### config.mk
export PLATFORM = ihp-sg13g2
export DESIGN_NAME = dmem_host_port
export DESIGN_NICKNAME = d
export VERILOG_FILES = /design/src/rtl/dmem_host_pkg.sv /design/src/rtl/dmem_host_ofifo.sv /design/src/rtl/dmem_host_port.sv
export SDC_FILE = /design/constraint.sdc
export NUM_CORES = 1
export LEC_CHECK = 0
export BUFFER_PORTS_ARGS = -buffer_cell sg13g2_buf_2
export CORE_MARGIN = 35
export CORE_UTILIZATION = 49
export CTS_CLUSTER_SIZE = 4
export DETAILED_ROUTE_END_ITERATION = 12
export PLACE_DENSITY = 0.88
export SYNTH_ARGS = -nofsm -noshare
export SYNTH_HDL_FRONTEND = slang
export SYNTH_SLANG_ARGS = --single-unit
### constraint.sdc
create_clock -name clk -period 1.7 [get_ports clk]
set_clock_uncertainty 0.15 [all_clocks]
set_input_delay 0 -clock clk [delete_from_list [all_inputs] [get_ports clk]]
set_output_delay 0 -clock clk [all_outputs]
set_load 0.02 [all_outputs]
### src/rtl/dmem_host_pkg.sv
// Shared types and widths for the data-memory host port.
// Width defaults apply when params.svh has not already defined them.
`ifndef WORDSZ
`define WORDSZ 16
`endif
`ifndef RFSZLOG2
`define RFSZLOG2 5
`endif

package dmem_host_pkg;
  localparam int DW  = `WORDSZ;
  localparam int DAW = `RFSZLOG2;

  localparam logic OP_LOAD = 1'b0;
  localparam logic OP_DUMP = 1'b1;

  typedef enum logic [1:0] {
    IDLE,
    LOAD,
    DUMP
  } state_t;
endpackage

### src/rtl/dmem_host_ofifo.sv
// Two-entry output FIFO holding dump words until the host takes them.
module dmem_host_ofifo #(
  parameter int W = 8
) (
  input  logic         clk,
  input  logic         rst,
  input  logic         push,
  input  logic [W-1:0] push_data,
  input  logic         pop,
  output logic [1:0]   count,
  output logic         out_valid,
  output logic [W-1:0] out_data
);
  logic [W-1:0] m0, m1;
  logic         wp, rp;

  always_ff @(posedge clk or posedge rst) begin
    if (rst) begin
      m0    <= '0;
      m1    <= '0;
      wp    <= 1'b0;
      rp    <= 1'b0;
      count <= '0;
    end else begin
      if (push) begin
        if (wp) m1 <= push_data;
        else    m0 <= push_data;
        wp <= ~wp;
      end
      if (pop) rp <= ~rp;
      count <= count + {1'b0, push} - {1'b0, pop};
    end
  end

  assign out_valid = count != 2'd0;
  assign out_data  = rp ? m1 : m0;
endmodule

### src/rtl/dmem_host_port.sv
// Host burst LOAD/DUMP engine for the data memory IO port.
// Define DMEM_HOST_CSUM_EN to enable the running XOR checksum.
module dmem_host_port
  import dmem_host_pkg::*;
#(
  parameter int WORDSZ = DW,
  parameter int AW     = DAW
) (
  input  logic              clk,
  input  logic              rst,
  input  logic              busy,
  input  logic              cmd_valid,
  output logic              cmd_ready,
  input  logic              cmd_op,
  input  logic [AW-1:0]     cmd_base,
  input  logic [AW-1:0]     cmd_cnt,
  input  logic              in_valid,
  output logic              in_ready,
  input  logic [WORDSZ-1:0] in_data,
  output logic              out_valid,
  input  logic              out_ready,
  output logic [WORDSZ-1:0] out_data,
  output logic              out_last,
  output logic              done,
  output logic [WORDSZ-1:0] csum,
  output logic              mem_wen,
  output logic [AW-1:0]     mem_waddr,
  output logic [WORDSZ-1:0] mem_wdata,
  output logic              mem_ren,
  output logic [AW-1:0]     mem_raddr,
  input  logic [WORDSZ-1:0] mem_rdata
);
  localparam int CW = AW + 1;

  state_t        state, state_nx;
  logic [AW-1:0] base_q, cnt_q;
  logic [CW-1:0] widx, iss, inf_idx;
  logic          infl;
  logic [1:0]    fcount;
  logic [2:0]    occ;
  logic          cmd_fire, wlast, pop, dlast;
  logic          push, left;
  logic [WORDSZ:0] fifo_out;

  assign cmd_fire = cmd_valid && cmd_ready;
  assign wlast    = mem_wen && (widx == {1'b0, cnt_q});
  assign pop      = out_valid && out_ready;
  assign dlast    = pop && out_last;
  assign push     = infl && !busy;
  assign left     = iss <= {1'b0, cnt_q};
  assign occ      = {1'b0, fcount} + {2'b00, infl};

  always_ff @(posedge clk or posedge rst) begin
    if (rst) state <= IDLE;
    else     state <= state_nx;
  end

  always_comb begin
    state_nx = state;
    unique case (state)
      IDLE: if (cmd_fire)
              state_nx = (cmd_op == OP_DUMP) ? DUMP : LOAD;
      LOAD: if (wlast) state_nx = IDLE;
      DUMP: if (dlast) state_nx = IDLE;
      default: state_nx = IDLE;
    endcase
  end

  // A slot freed by this cycle's pop can be refilled by this cycle's issue.
  always_comb begin
    cmd_ready = state == IDLE;
    in_ready  = (state == LOAD) && !busy;
    mem_wen   = in_ready && in_valid;
    mem_waddr = base_q + widx[AW-1:0];
    mem_wdata = mem_wen ? in_data : '0;
    mem_ren   = (state == DUMP) && !busy && left &&
                (occ < 3'd2 || (occ == 3'd2 && pop));
    mem_raddr = base_q + iss[AW-1:0];
  end

  always_ff @(posedge clk or posedge rst) begin
    if (rst) begin
      base_q  <= '0;
      cnt_q   <= '0;
      widx    <= '0;
      iss     <= '0;
      inf_idx <= '0;
      infl    <= 1'b0;
      done    <= 1'b0;
    end else begin
      done <= wlast || dlast;
      infl <= mem_ren;
      if (cmd_fire) begin
        base_q <= cmd_base;
        cnt_q  <= cmd_cnt;
        widx   <= '0;
        iss    <= '0;
      end else begin
        if (mem_wen) widx <= widx + CW'(1);
        // A read landing while busy returns junk; rewind and reissue it.
        if (mem_ren) begin
          iss     <= iss + CW'(1);
          inf_idx <= iss;
        end else if (infl && busy) begin
          iss <= inf_idx;
        end
      end
    end
  end

  dmem_host_ofifo #(.W(WORDSZ + 1)) u_ofifo (
    .clk       (clk),
    .rst       (rst),
    .push      (push),
    .push_data ({inf_idx == {1'b0, cnt_q}, mem_rdata}),
    .pop       (pop),
    .count     (fcount),
    .out_valid (out_valid),
    .out_data  (fifo_out)
  );

  assign out_data = fifo_out[WORDSZ-1:0];
  assign out_last = out_valid && fifo_out[WORDSZ];

`ifdef DMEM_HOST_CSUM_EN
  always_ff @(posedge clk or posedge rst) begin
    if (rst)           csum <= '0;
    else if (cmd_fire) csum <= '0;
    else if (mem_wen)  csum <= csum ^ in_data;
    else if (pop)      csum <= csum ^ out_data;
  end
`else
  assign csum = '0;
`endif
endmodule

Word level (Yosys, flattened, before mapping)
Cells that the tools add are included.
Storage, ports and cells
  register bits after elaboration: 70
  bits in latches: 0
  memory bits (writable): 0
  memory bits (read-only): 0
  bits of input ports: 49
  output and inout port bits: 65
  logic and storage cells: 69
  memories kept: 0
Cells by class
  add/subtract/negate cells: 7
  multipliers: 0
  divide/modulo/power cells: 0
  order comparisons: 2
  equal/unequal tests: 8
  shift operators: 0
  multiplexer cells: 12
  bitwise gates (word level): 3
  reductions and logical operators: 24
Operators by type and width (number)
  two-way mux 6 bit: 5
  two-way mux 17 bit: 1
  two-way mux 16 bit: 1
  logical AND 1 bit: 13
  adder 6 x 1 -> 6 bit, second input constant: 2
  == test 6 x 5 -> 1 bit: 2
  adder 5 bit: 2
  two-way mux 2 bit: 4
  less-or-equal comparator 6 x 5 -> 1 bit: 1
  one-hot mux 2 bit (3 select lines): 1
  AND reduction 2 bit: 3
  != test 2 bit, second input constant: 2
  nonzero test 2 bit: 2
  adder 2 x 1 -> 3 bit: 1
  == test 3 x 2 -> 1 bit, second input constant: 1
  less-than comparator 3 x 2 -> 1 bit, second input constant: 1
  inverter 1 bit: 3
  AND reduction 3 bit: 1
  nonzero test 3 bit: 1
  adder 2 x 1 -> 2 bit: 1
  == test 2 x 1 -> 1 bit, second input constant: 1
  == test 2 bit, second input constant: 1
  zero test 2 bit: 1
  logical OR 1 bit: 2
  3 further kinds: 3

Logic depth before layout (Yosys ltp)
Gate-level depths: netlist of the first run.
  word-level depth: 7
  gate-level depth with buffers: 8
  depth with buffers taken out: 6

By module
A second synthesis of the first run with hierarchy kept.
Second synthesis, totals
  cell total of the unflattened synthesis: 374
  area total of the unflattened synthesis: 7126.7 sq um
Modules (own cells, without submodules)
  dmem_host_port: instances 1, cells each 267, area an instance 4038.6 sq um, sequential area each 1567.6 sq um
  dmem_host_ofifo: instances 1, cells each 107, area an instance 3088.1 sq um, sequential area each 1861.6 sq um

Least setup slack after synthesis of the first run
No wires, ideal clock.
  path type: register to register
  start point: register state[1]
  end point: register inf_idx[3]
  arrival time: 1.024 ns
  slack: 0.404 ns
  cell stages (with the launch flop): 9
  clock period less this slack: 1.296 ns
  cells stage by stage: dfrbpq_1 > buf_4 > inv_1 > nor4_2 > and4_1 > buf_4 > nand2_2 > inv_4 > mux2_1
Between the ends
  word-level cells in the longest chain between the ends: 5
  elaborated cells on any way between the ends: 8
  classes of those cells: eq/ne (1); bitwise (1); reduce/logical (6)
RTL lines
  start, declared: RTL line dmem_host_port.sv:35  | state_t state, state_nx;
  start signal, assigned: RTL line dmem_host_port.sv:55  | else state <= state_nx;
  == test 2 bit: RTL line dmem_host_port.sv:76  | mem_ren = (state == DUMP) && !busy && left &&
  logical AND 1 bit (3 in a row): RTL line dmem_host_port.sv:76
  net mem_ren: RTL line dmem_host_port.sv:29  | output logic mem_ren,
  AND reduction 2 bit (no line)
  end signal, assigned: RTL line dmem_host_port.sv:103  | inf_idx <= iss;
  end, declared: RTL line dmem_host_port.sv:37  | logic [CW-1:0] widx, iss, inf_idx;
The timed path passes the listed nets, and every way through them passes these cells.
A chain may end at the register's enable or synchronous reset.

Worst setup path after layout of the first run
  start point: register state[0]
  end point: output port mem_wdata[10]
Between the ends
  word-level cells in the longest chain between the ends: 4
RTL lines
  == test 2 x 1 -> 1 bit: RTL line dmem_host_port.sv:72  | in_ready = (state == LOAD) && !busy;
  logical AND 1 bit: RTL line dmem_host_port.sv:72
  logical AND 1 bit: RTL line dmem_host_port.sv:73  | mem_wen = in_ready && in_valid;
  two-way mux 16 bit: RTL line dmem_host_port.sv:75  | mem_wdata = mem_wen ? in_data : '0;
  end, declared: RTL line dmem_host_port.sv:28  | output logic [WORDSZ-1:0] mem_wdata,
No other way between the ends.

==> results of run 1 <==
-- power by group through the flow --
stage | combinational (mW) | sequential [mW] | clock (mW)
detailed placement | 2.16 | 3.46 | 0
global placement | 2.11 | 3.42 | 0
finish | 2.26 | 3.44 | 1.18
global route | 2.45 | 3.49 | 1.26
floorplan | 1.59 | 3.29 | 0
CTS | 2.26 | 3.44 | 1.20
-- area by class of cell --
| type | count | area (sq um) |
|---|---|---|
| clock buffer | 17 | 392 |
| clock inverter | 10 | 54.4 |
| fill | 673 | 5120 |
| inverter | 15 | 87.1 |
| multi-input combinational | 256 | 3130 |
| sequential | 70 | 3430 |
| tie | 16 | 116 |
| timing repair buffer | 169 | 1730 |
-- flip-flops by register name, summed over array words and instances (netlist names) --
signal         cells
u_ofifo.rp         1
base_q             5
state              2
infl               1
u_ofifo.m0        17
u_ofifo.count      2
widx               6
inf_idx            6
iss                6
cnt_q              5
u_ofifo.wp         1
done               1
u_ofifo.m1        17
-- placed cells by master, fill, tap and decap left out, types with 3 or more instances in the layout --
| cell type | instances |
|---|---|
| a221oi_1 | 4 |
| nand2b_1 | 7 |
| buf_8 | 16 |
| nand2_1 | 17 |
| and2_1 | 22 |
| a22oi_1 | 3 |
| nand3_1 | 18 |
| and3_1 | 5 |
| dfrbpq_1 | 70 |
| nor2b_1 | 6 |
| tielo | 16 |
| inv_1 | 24 |
| nor3_1 | 8 |
| nand4_1 | 11 |
| buf_2 | 100 |
| o21ai_1 | 19 |
| a21oi_1 | 7 |
| or2_1 | 3 |
| mux2_1 | 60 |
| nor2_1 | 18 |
| dlygate4sd3_1 | 35 |
| buf_1 | 33 |
| xnor2_1 | 15 |
| xor2_1 | 22 |
-- final timing paths --
kind                                             start                   endpoint  cells past startpoint
worst max-delay path              state[0]$_DFFE_PP0P_              mem_wdata[10]                      6
worst min-delay path                       cmd_base[1]      base_q[1]$_DFFE_PP0P_                      4
worst max register to register     widx[1]$_DFFE_PP0P_       state[0]$_DFFE_PP0P_                      6
worst min register to register  inf_idx[5]$_DFFE_PP0P_     inf_idx[5]$_DFFE_PP0P_                      1
max in group asynchronous                          rst         iss[0]$_DFFE_PP0P_                      5
min in group asynchronous                          rst  u_ofifo.m0[8]$_DFFE_PP0P_                      3
-- per-layer routing --
layer | share of wire | GRT usage | up-vias | wire, um
Metal4 | 0.043 | 0.00156 | 2 | 740
Metal1 | - | - | 1666 | -
Metal5 | 0.00059 | 0 | - | 10
Metal2 | 0.54 | 0.165 | 1499 | 9250
Metal3 | 0.41 | 0.0936 | 127 | 7090
-- worst max-delay path, delay by kind of cell (launching register included) --
| family | cells | cell delay, ns |
|---|---|---|
| buffers and inverters | 4 | 0.54 |
| flip-flops | 1 | 0.24 |
| AND/OR/NAND/NOR | 2 | 0.30 |
-- cells by family (layout without fill, tap and decap cells) --
group,after synthesis,after routing,synth area share
buf+inv,61,211,0.0707
other cells,1,16,0.00103
flops,70,70,0.486
mux,60,60,0.154
compound gates,35,35,0.0498
xor+xnor,37,37,0.0761
simple gates,124,124,0.163
-- through the flow --
| step | instance area (sq um) | power (mW) | std cells | utilization | hold slack, ns |
|---|---|---|---|---|---|
| 4_1_cts | 8910 | 6.90 | 550 | 0.634 | 0.0413 |
| 5_1_grt | 8940 | 7.20 | 553 | 0.636 | 0.0419 |
| 3_5_place_dp | 7900 | 5.61 | 488 | 0.562 | 0.0168 |
| 6_report | 8940 | 6.87 | 553 | 0.636 | 0.0534 |
| 2_1_floorplan | 7170 | 4.88 | 403 | - | -0.0545 |
| 3_3_place_gp | 7900 | 5.53 | 488 | 0.562 | 0.0126 |
-- what timing repair did --
| item | CTS | global route |
|---|---|---|
| gates resized for setup | 0 | 1 |
| endpoints found under the hold margin | 64 | 0 |
| setup buffers | 0 | 3 |
| hold buffers | 35 | 0 |
| setup endpoints to repair | 0 | 17 |
==> flow_metrics.tcl, run 1 <==
set metrics [dict create \
    status "complete, but fails checks" \
    violations "max-fanout violations" \
    relSlewSlack 0.846 \
    dr.pass1.iters 4 \
    syn-cell-area_sq_um 7060 \
    clock-sinks 70 \
    reg2reg_slack_ns 0.16 \
    p_int_mw 4.93 \
    worst_pin_slew_ns 0.387 \
    wl_per_cell_um 30.9 \
    p_leak_nw 390 \
    avgSynthCellArea_sq_um 18.2 \
    die_x_um 190 \
    root_buffer "buf_4" \
    post-synth-top-area-fraction 0.486 \
    slew_violations 0 \
    core_sq_um 14100 \
    p_sw_mw 1.94 \
    worst-endpoint-required_ns 1.55 \
    worst_setup_path_start_kind "register" \
    gp_congestion 0.540 \
    switching_share 0.282 \
    ant_nets 0 \
    min_period_ns 1.55 \
    slowest_stage "dfrbpq_1" \
    io_pins 114 \
    track_usage 0.0631 \
    path_clk_slew_ns 0.03 \
    dp_hpwl_um 13200 \
    max_freq_ghz 0.643 \
    path_max_fanout 8 \
    antenna_found_initial 0 \
    via_per_inst 5.96 \
    seqPwrFrac 0.501 \
    synth.largest_area_cell "dfrbpq_1" \
    slowest_delay_ns 0.24 \
    synth_common_cells "dfrbpq_1, mux2_1, buf_1, and2_1, xor2_1" \
    worst-setup-path-type "reg2out" \
    rows 31 \
    ir_drop_v 0.00775 \
    drv_fanout 1 \
    worstPathCellList "inv_1 -> nor4_2 -> buf_1 -> buf_1 -> and2_1 -> buf_2" \
    synth_ff_type "dfrbpq_1" \
    timing.final.crit_share 0.914 \
    cp_data_arrival_time_ns 1.40 \
    start_util 0.502 \
    combPwrFrac 0.328 \
    crit_top_cell "buf_1" \
    yosysUniqueCellTypes 32 \
    clk_latency_ns 0.33 \
    syn-instance-count 388 \
    pre_cts_slack_ns 0.260 \
    h-tree-depth 4 \
    nWellTaps 0 \
    die_area_sq_um 36100 \
    post-route-drc-count 0 \
    synth-seq-cells 70 \
    nets 594 \
    first_global_vias 3350 \
    setup_tns_ns 0 \
    grt_pass1_wl_um 25400 \
    dieHeight_um 190 \
    setup_ws_ns 0.146 \
    drive_gt1_frac 0.221 \
    setup-violations-final 0 \
    report.final.hold_viol_count 0 \
    grt.overflow.total 0 \
    power_density_nw_per_um2 769 \
    grt_max_degree 17 \
    maxCapViolations 0 \
    drtIter0Drc 220 \
    portBuffers 97 \
    wirelength_um 17100 \
    area_growth_pct 26.6 \
    yosys.cell_count.top_type "dfrbpq_1" \
    ys_seq_area_frac 0.486 \
    diodes 0 \
    synth_area_leaders "dfrbpq_1, mux2_1, xor2_1, buf_1, xnor2_1" \
    ys_warn_count 1 \
    power_frac_clock 0.171 \
    rsz0062_at_grt "no" \
    cts_buffers 17 \
    tritoncts "built" \
    vias 3294 \
    cp-end-kind "output port" \
    clockBufferDepth 2 \
    hp-class "in2reg" \
]
Note: power is estimated with default switching activity, not from simulation.
==> run 2, diff against run 1 <==
--- a/config.mk
+++ b/config.mk
@@ -11,6 +11,8 @@
 export CTS_CLUSTER_SIZE = 4
 export DETAILED_ROUTE_END_ITERATION = 12
 export PLACE_DENSITY = 0.88
+export RECOVER_POWER = 50
+export SETUP_SLACK_MARGIN = 0.4
 export SYNTH_ARGS = -nofsm -noshare
 export SYNTH_HDL_FRONTEND = slang
 export SYNTH_SLANG_ARGS = --single-unit
==> flow_metrics.tcl, run 2 (synthesis gave the netlist of run 1 again) <==
set metrics [dict create \
    track_usage 0.0653 \
    worst_pin_slew_ns 0.248 \
    dp_hpwl_um 13200 \
    wirelength_um 18900 \
    drv_fanout 1 \
    hold_end "base_q[2]$_DFFE_PP0P_" \
    worstSetupPathDepth 7 \
    path_clk_slew_ns 0.03 \
    grt_max_degree 17 \
    slowest_delay_ns 0.22 \
    hp-start "cmd_base[2]" \
    h-tree-depth 4 \
    multiInputGateArea_sq_um 3160 \
    layout_commonest_cell "buf_2" \
    setup-violations-final 0 \
    min_period_ns 1.47 \
    root_buffer "buf_4" \
    grt_pass1_wl_um 26400 \
    post-route-drc-count 0 \
    portBuffers 97 \
    dieHeight_um 190 \
    whs_ns 0.0551 \
    cp.buffers_inverters 2 \
    cts_buffers 17 \
    wl_per_cell_um 31.6 \
    tritoncts "built" \
    ant_nets 0 \
    top_regs "u_ofifo.m0: 17 flops, u_ofifo.m1: 17 flops" \
    diodes 0 \
    start_util 0.502 \
    cp-end-kind "output port" \
    status "complete, but fails checks" \
    report.final.hold_viol_count 0 \
    nets 637 \
    r2r_start "state[0]$_DFFE_PP0P_" \
    ir_drop_v 0.0127 \
    hold_depth 4 \
    area_growth_pct 37.4 \
    cp_data_arrival_time_ns 1.32 \
    final_cell_mix "buf_2, mux2_1, buf_1" \
    clk_latency_ns 0.34 \
    nWellTaps 0 \
    clockBufferDepth 2 \
    r2r_cells 7 \
    reg2reg_slack_ns 0.24 \
    clock-sinks 70 \
    p_leak_nw 367 \
    max_freq_ghz 0.681 \
    hp-class "in2reg" \
    rsz0062_at_grt "yes" \
    detailed_place.area_sq_um 7900 \
    seq_area_sq_um 3450 \
    drive_gt1_frac 0.267 \
    setup_ws_ns 0.231 \
    gp_congestion 0.534 \
    first_global_vias 3549 \
    path_max_fanout 4 \
    maxCapViolations 0 \
    worstPathCellList "a21oi_2 -> o21ai_1 -> buf_2 -> a221oi_1 -> nor3_2 -> xnor2_1 -> buf_2" \
    worst_setup_path_start_kind "register" \
    grt.overflow.total 0 \
    io_pins 114 \
    worst-endpoint-required_ns 1.55 \
    antenna_found_initial 0 \
    die_x_um 190 \
    worst-setup-path-type "reg2out" \
    relSlewSlack 0.901 \
    fillers 598 \
    vias 3665 \
    rows 31 \
    setup_tns_ns 0 \
    core_sq_um 14100 \
    violations "max-fanout violations" \
    drtIter0Drc 233 \
    pre_cts_slack_ns 0.267 \
    crit_top_cell "buf_2" \
    slew_violations 0 \
    via_per_inst 6.15 \
    finalNonFillerCells 596 \
    r2r-end "iss[3]$_DFFE_PP0P_" \
    final_area_sq_um 9700 \
    slowest_stage "dfrbpq_2" \
    path_delay_family "buffers and inverters" \
    timing.final.crit_share 0.864 \
    die_area_sq_um 36100 \
    power_density_nw_per_um2 749 \
    place_inst 490 \
    dr.pass1.iters 4 \
]
[run 2: cell types whose count changed in the layout (fill, tap and decap cells not counted), sizes merged]
cell / delta
dlygate4sd3: -2
buf: +45
[run 2: timing repair]
action	4_1_cts	5_1_grt
pin swaps	14	31
resized for setup	33	41
endpoints found under the hold margin	83	0
setup endpoints to repair	62	62
setup buffers	31	15
hold buffers	33	0
gates cloned	0	0
[run 2: worst min-delay path, cell delays in order]
cell           delay [ns]
dlygate4sd3_1        0.36
buf_2                0.07
nand2_1              0.04
o21ai_1              0.04
[run 2: cell type report]
type                    instances  area share
clock buffers                  17      0.0404
clock inverters                10     0.00561
inverters                      15     0.00917
multi-input cells             256       0.325
flip-flops and latches         70       0.356
tie cells                      16      0.0120
repair buffers                212       0.251
[run 2: where the power goes]
group,switching [mW],internal [mW]
Clock,0.477,0.727
Sequential,0.323,3.11
Combinational,1.30,1.32
[run 2: worst max-delay path by stage]
stage                           from                      to  slack (ns)
2_1_floorplan   state[1]$_DFFE_PP0P_  inf_idx[3]$_DFFE_PP0P_        0.40
5_1_grt         state[0]$_DFFE_PP0P_                 mem_ren        0.15
4_1_cts        base_q[0]$_DFFE_PP0P_            mem_raddr[3]        0.26
3_5_place_dp    state[1]$_DFFE_PP0P_      iss[3]$_DFFE_PP0P_        0.27
6_report         widx[0]$_DFFE_PP0P_            mem_waddr[4]        0.23
3_3_place_gp    state[1]$_DFFE_PP0P_      iss[4]$_DFFE_PP0P_        0.37
[run 2: stage by stage]
stage           util  power [mW]
2_1_floorplan      -        4.87
3_3_place_gp   0.562        5.52
3_5_place_dp   0.562        5.62
4_1_cts        0.660        7.07
5_1_grt        0.690        7.58
6_report       0.690        7.26
[run 2: layer usage]
layer | up-vias | track usage | part of all wire | routed length, um
Metal2 | 1723 | 0.171 | 0.55 | 10300
Metal1 | 1763 | - | - | -
Metal3 | 179 | 0.0970 | 0.40 | 7560
Metal4 | 0 | 0.000720 | 0.053 | 994
Metal5 | - | 0 | 0 | 0
==> run 3, diff against run 2 <==
--- a/config.mk
+++ b/config.mk
@@ -5,12 +5,13 @@
 export SDC_FILE = /design/constraint.sdc
 export NUM_CORES = 1
 export LEC_CHECK = 0
+export ABC_CLOCK_PERIOD_IN_PS = 1810
 export BUFFER_PORTS_ARGS = -buffer_cell sg13g2_buf_2
 export CORE_MARGIN = 35
-export CORE_UTILIZATION = 49
+export CORE_UTILIZATION = 54
 export CTS_CLUSTER_SIZE = 4
 export DETAILED_ROUTE_END_ITERATION = 12
-export PLACE_DENSITY = 0.88
+export PLACE_DENSITY = 0.91
 export RECOVER_POWER = 50
 export SETUP_SLACK_MARGIN = 0.4
 export SYNTH_ARGS = -nofsm -noshare
==> constraint.sdc (replaced) <==
create_clock -name clk -period 1.81 [get_ports clk]
set_clock_uncertainty 0.15 [all_clocks]
set_input_delay 0 -clock clk [delete_from_list [all_inputs] [get_ports clk]]
set_output_delay 0 -clock clk [all_outputs]
set_load 0.02 [all_outputs]
==> flow_metrics.tcl, run 3 (synthesis gave the netlist of run 1 again) <==
set metrics [dict create \
    status "complete, but fails checks" \
    setup_tns_ns 0 \
    dr.max_layer_used "Metal5" \
    post-route-drc-count 0 \
    path_max_fanout 5 \
    wl_per_cell_um 33.1 \
    final_area_sq_um 9600 \
    cp.buffers_inverters 4 \
    wirelength_um 19500 \
    area_growth_pct 36.0 \
    slew_violations 0 \
    root_buffer "buf_4" \
    detailed_place.area_sq_um 7900 \
    via_per_inst 6.20 \
    antenna_found_initial 0 \
    clock-sinks 70 \
    drv_fanout 1 \
    rsz0062_at_grt "yes" \
    dp_hpwl_um 13600 \
    place_inst 489 \
    power_density_nw_per_um2 708 \
    worst-setup-path-type "reg2reg" \
    setup-violations-final 0 \
    metal4_wirelength_um 1190 \
    vias 3659 \
    cp-end-kind "register" \
    cp_data_arrival_time_ns 1.62 \
    wl_metal2_um 10900 \
    nets 631 \
    ant_nets 0 \
    start_util 0.564 \
    crit_top_cell "buf_2" \
    whs_ns 0.0440 \
    path_delay_family "compound AO/OA/AOI/OAI gates" \
    die_x_um 184 \
    ir_drop_v 0.00873 \
    rows 29 \
    worstPathCellList "nand2b_1 -> a221oi_1 -> a21o_1 -> nand2_2 -> buf_2 -> buf_2 -> buf_1 -> buf_2 -> a221oi_1" \
    setup_ws_ns 0.245 \
    drive_gt1_frac 0.263 \
    maxCapViolations 0 \
    worst_pin_slew_ns 0.316 \
    layout_commonest_cell "buf_2" \
    wl_metal3_um 7470 \
    diodes 0 \
    violations "max-fanout violations" \
    grt_pass1_wl_um 26600 \
    min_period_ns 1.56 \
    first_global_vias 3441 \
    hp-class "in2reg" \
    relSlewSlack 0.874 \
    finalNonFillerCells 590 \
    drtIter0Drc 240 \
    report.final.hold_viol_count 0 \
    worst-endpoint-required_ns 1.86 \
    clockBufferDepth 2 \
    gp_congestion 0.560 \
    grt.overflow.total 0 \
    portBuffers 97 \
    io_pins 114 \
    clk_latency_ns 0.34 \
    nWellTaps 0 \
    max_freq_ghz 0.639 \
    core_sq_um 12500 \
    top_regs "u_ofifo.m0: 17 flops, u_ofifo.m1: 17 flops" \
    p_total_mw 6.80 \
    grt_max_degree 17 \
    final_core_util 0.767 \
    timing.final.crit_share 0.864 \
    path_clk_slew_ns 0.04 \
    track_usage 0.0711 \
    cts_buffers 17 \
    dr.pass1.iters 4 \
    worst_setup_path_start_kind "register" \
    slowest_stage "dfrbpq_2" \
    dieHeight_um 184 \
    die_area_sq_um 34000 \
    final_cell_mix "buf_2, mux2_1, buf_1" \
    slowest_delay_ns 0.22 \
    h-tree-depth 4 \
    p_leak_nw 281 \
    tritoncts "built" \
    pre_cts_slack_ns 0.355 \
]
run 3: worst reg2reg max path, stage delays in order, from the launching register on:
cell      delay (ns)
dfrbpq_2        0.22
nand2b_1        0.12
a221oi_1        0.21
a21o_1          0.21
nand2_2         0.10
buf_2           0.09
buf_2           0.07
buf_1           0.07
buf_2           0.08
a221oi_1        0.11
run 3: power by group:
group          switching, mW  internal (mW)
logic                   1.18           1.22
clock network          0.447          0.683
registers              0.348           2.92
run 3: layout make-up:
type,count,area [sq um]
repair buffers,206,2340
inverters,15,90.7
clock buffers,17,392
flip-flops and latches,70,3450
fillers,465,2920
clock inverters,10,54.4
tie cells,16,116
multi-input cells,256,3150
run 3: metal layers:
metal,track usage,up-vias
Metal1,-,1739
Metal2,0.191,1735
Metal3,0.102,181
Metal4,0.000647,4
Metal5,0,-
run 3: what timing repair did:
item,in CTS,in global routing
resized for setup,28,45
hold buffers,33,0
setup endpoints to repair,32,60
setup buffers,21,20
pin swaps,10,35
hold endpoints to repair,69,0
run 3: path summary, 6_finish.rpt:
path	start	endpoint	slack, ns	cells past startpoint
max	cnt_q[2]$_DFFE_PP0P_	iss[0]$_DFFE_PP0P_	0.25	9
min	cmd_base[2]	base_q[2]$_DFFE_PP0P_	0.04	4
max reg2reg	cnt_q[2]$_DFFE_PP0P_	iss[0]$_DFFE_PP0P_	0.25	9
min reg2reg	inf_idx[5]$_DFFE_PP0P_	inf_idx[5]$_DFFE_PP0P_	0.15	1
max in group asynchronous	rst	u_ofifo.m1[12]$_DFFE_PP0P_	0.73	5
min in group asynchronous	rst	state[0]$_DFFE_PP0P_	0.25	3
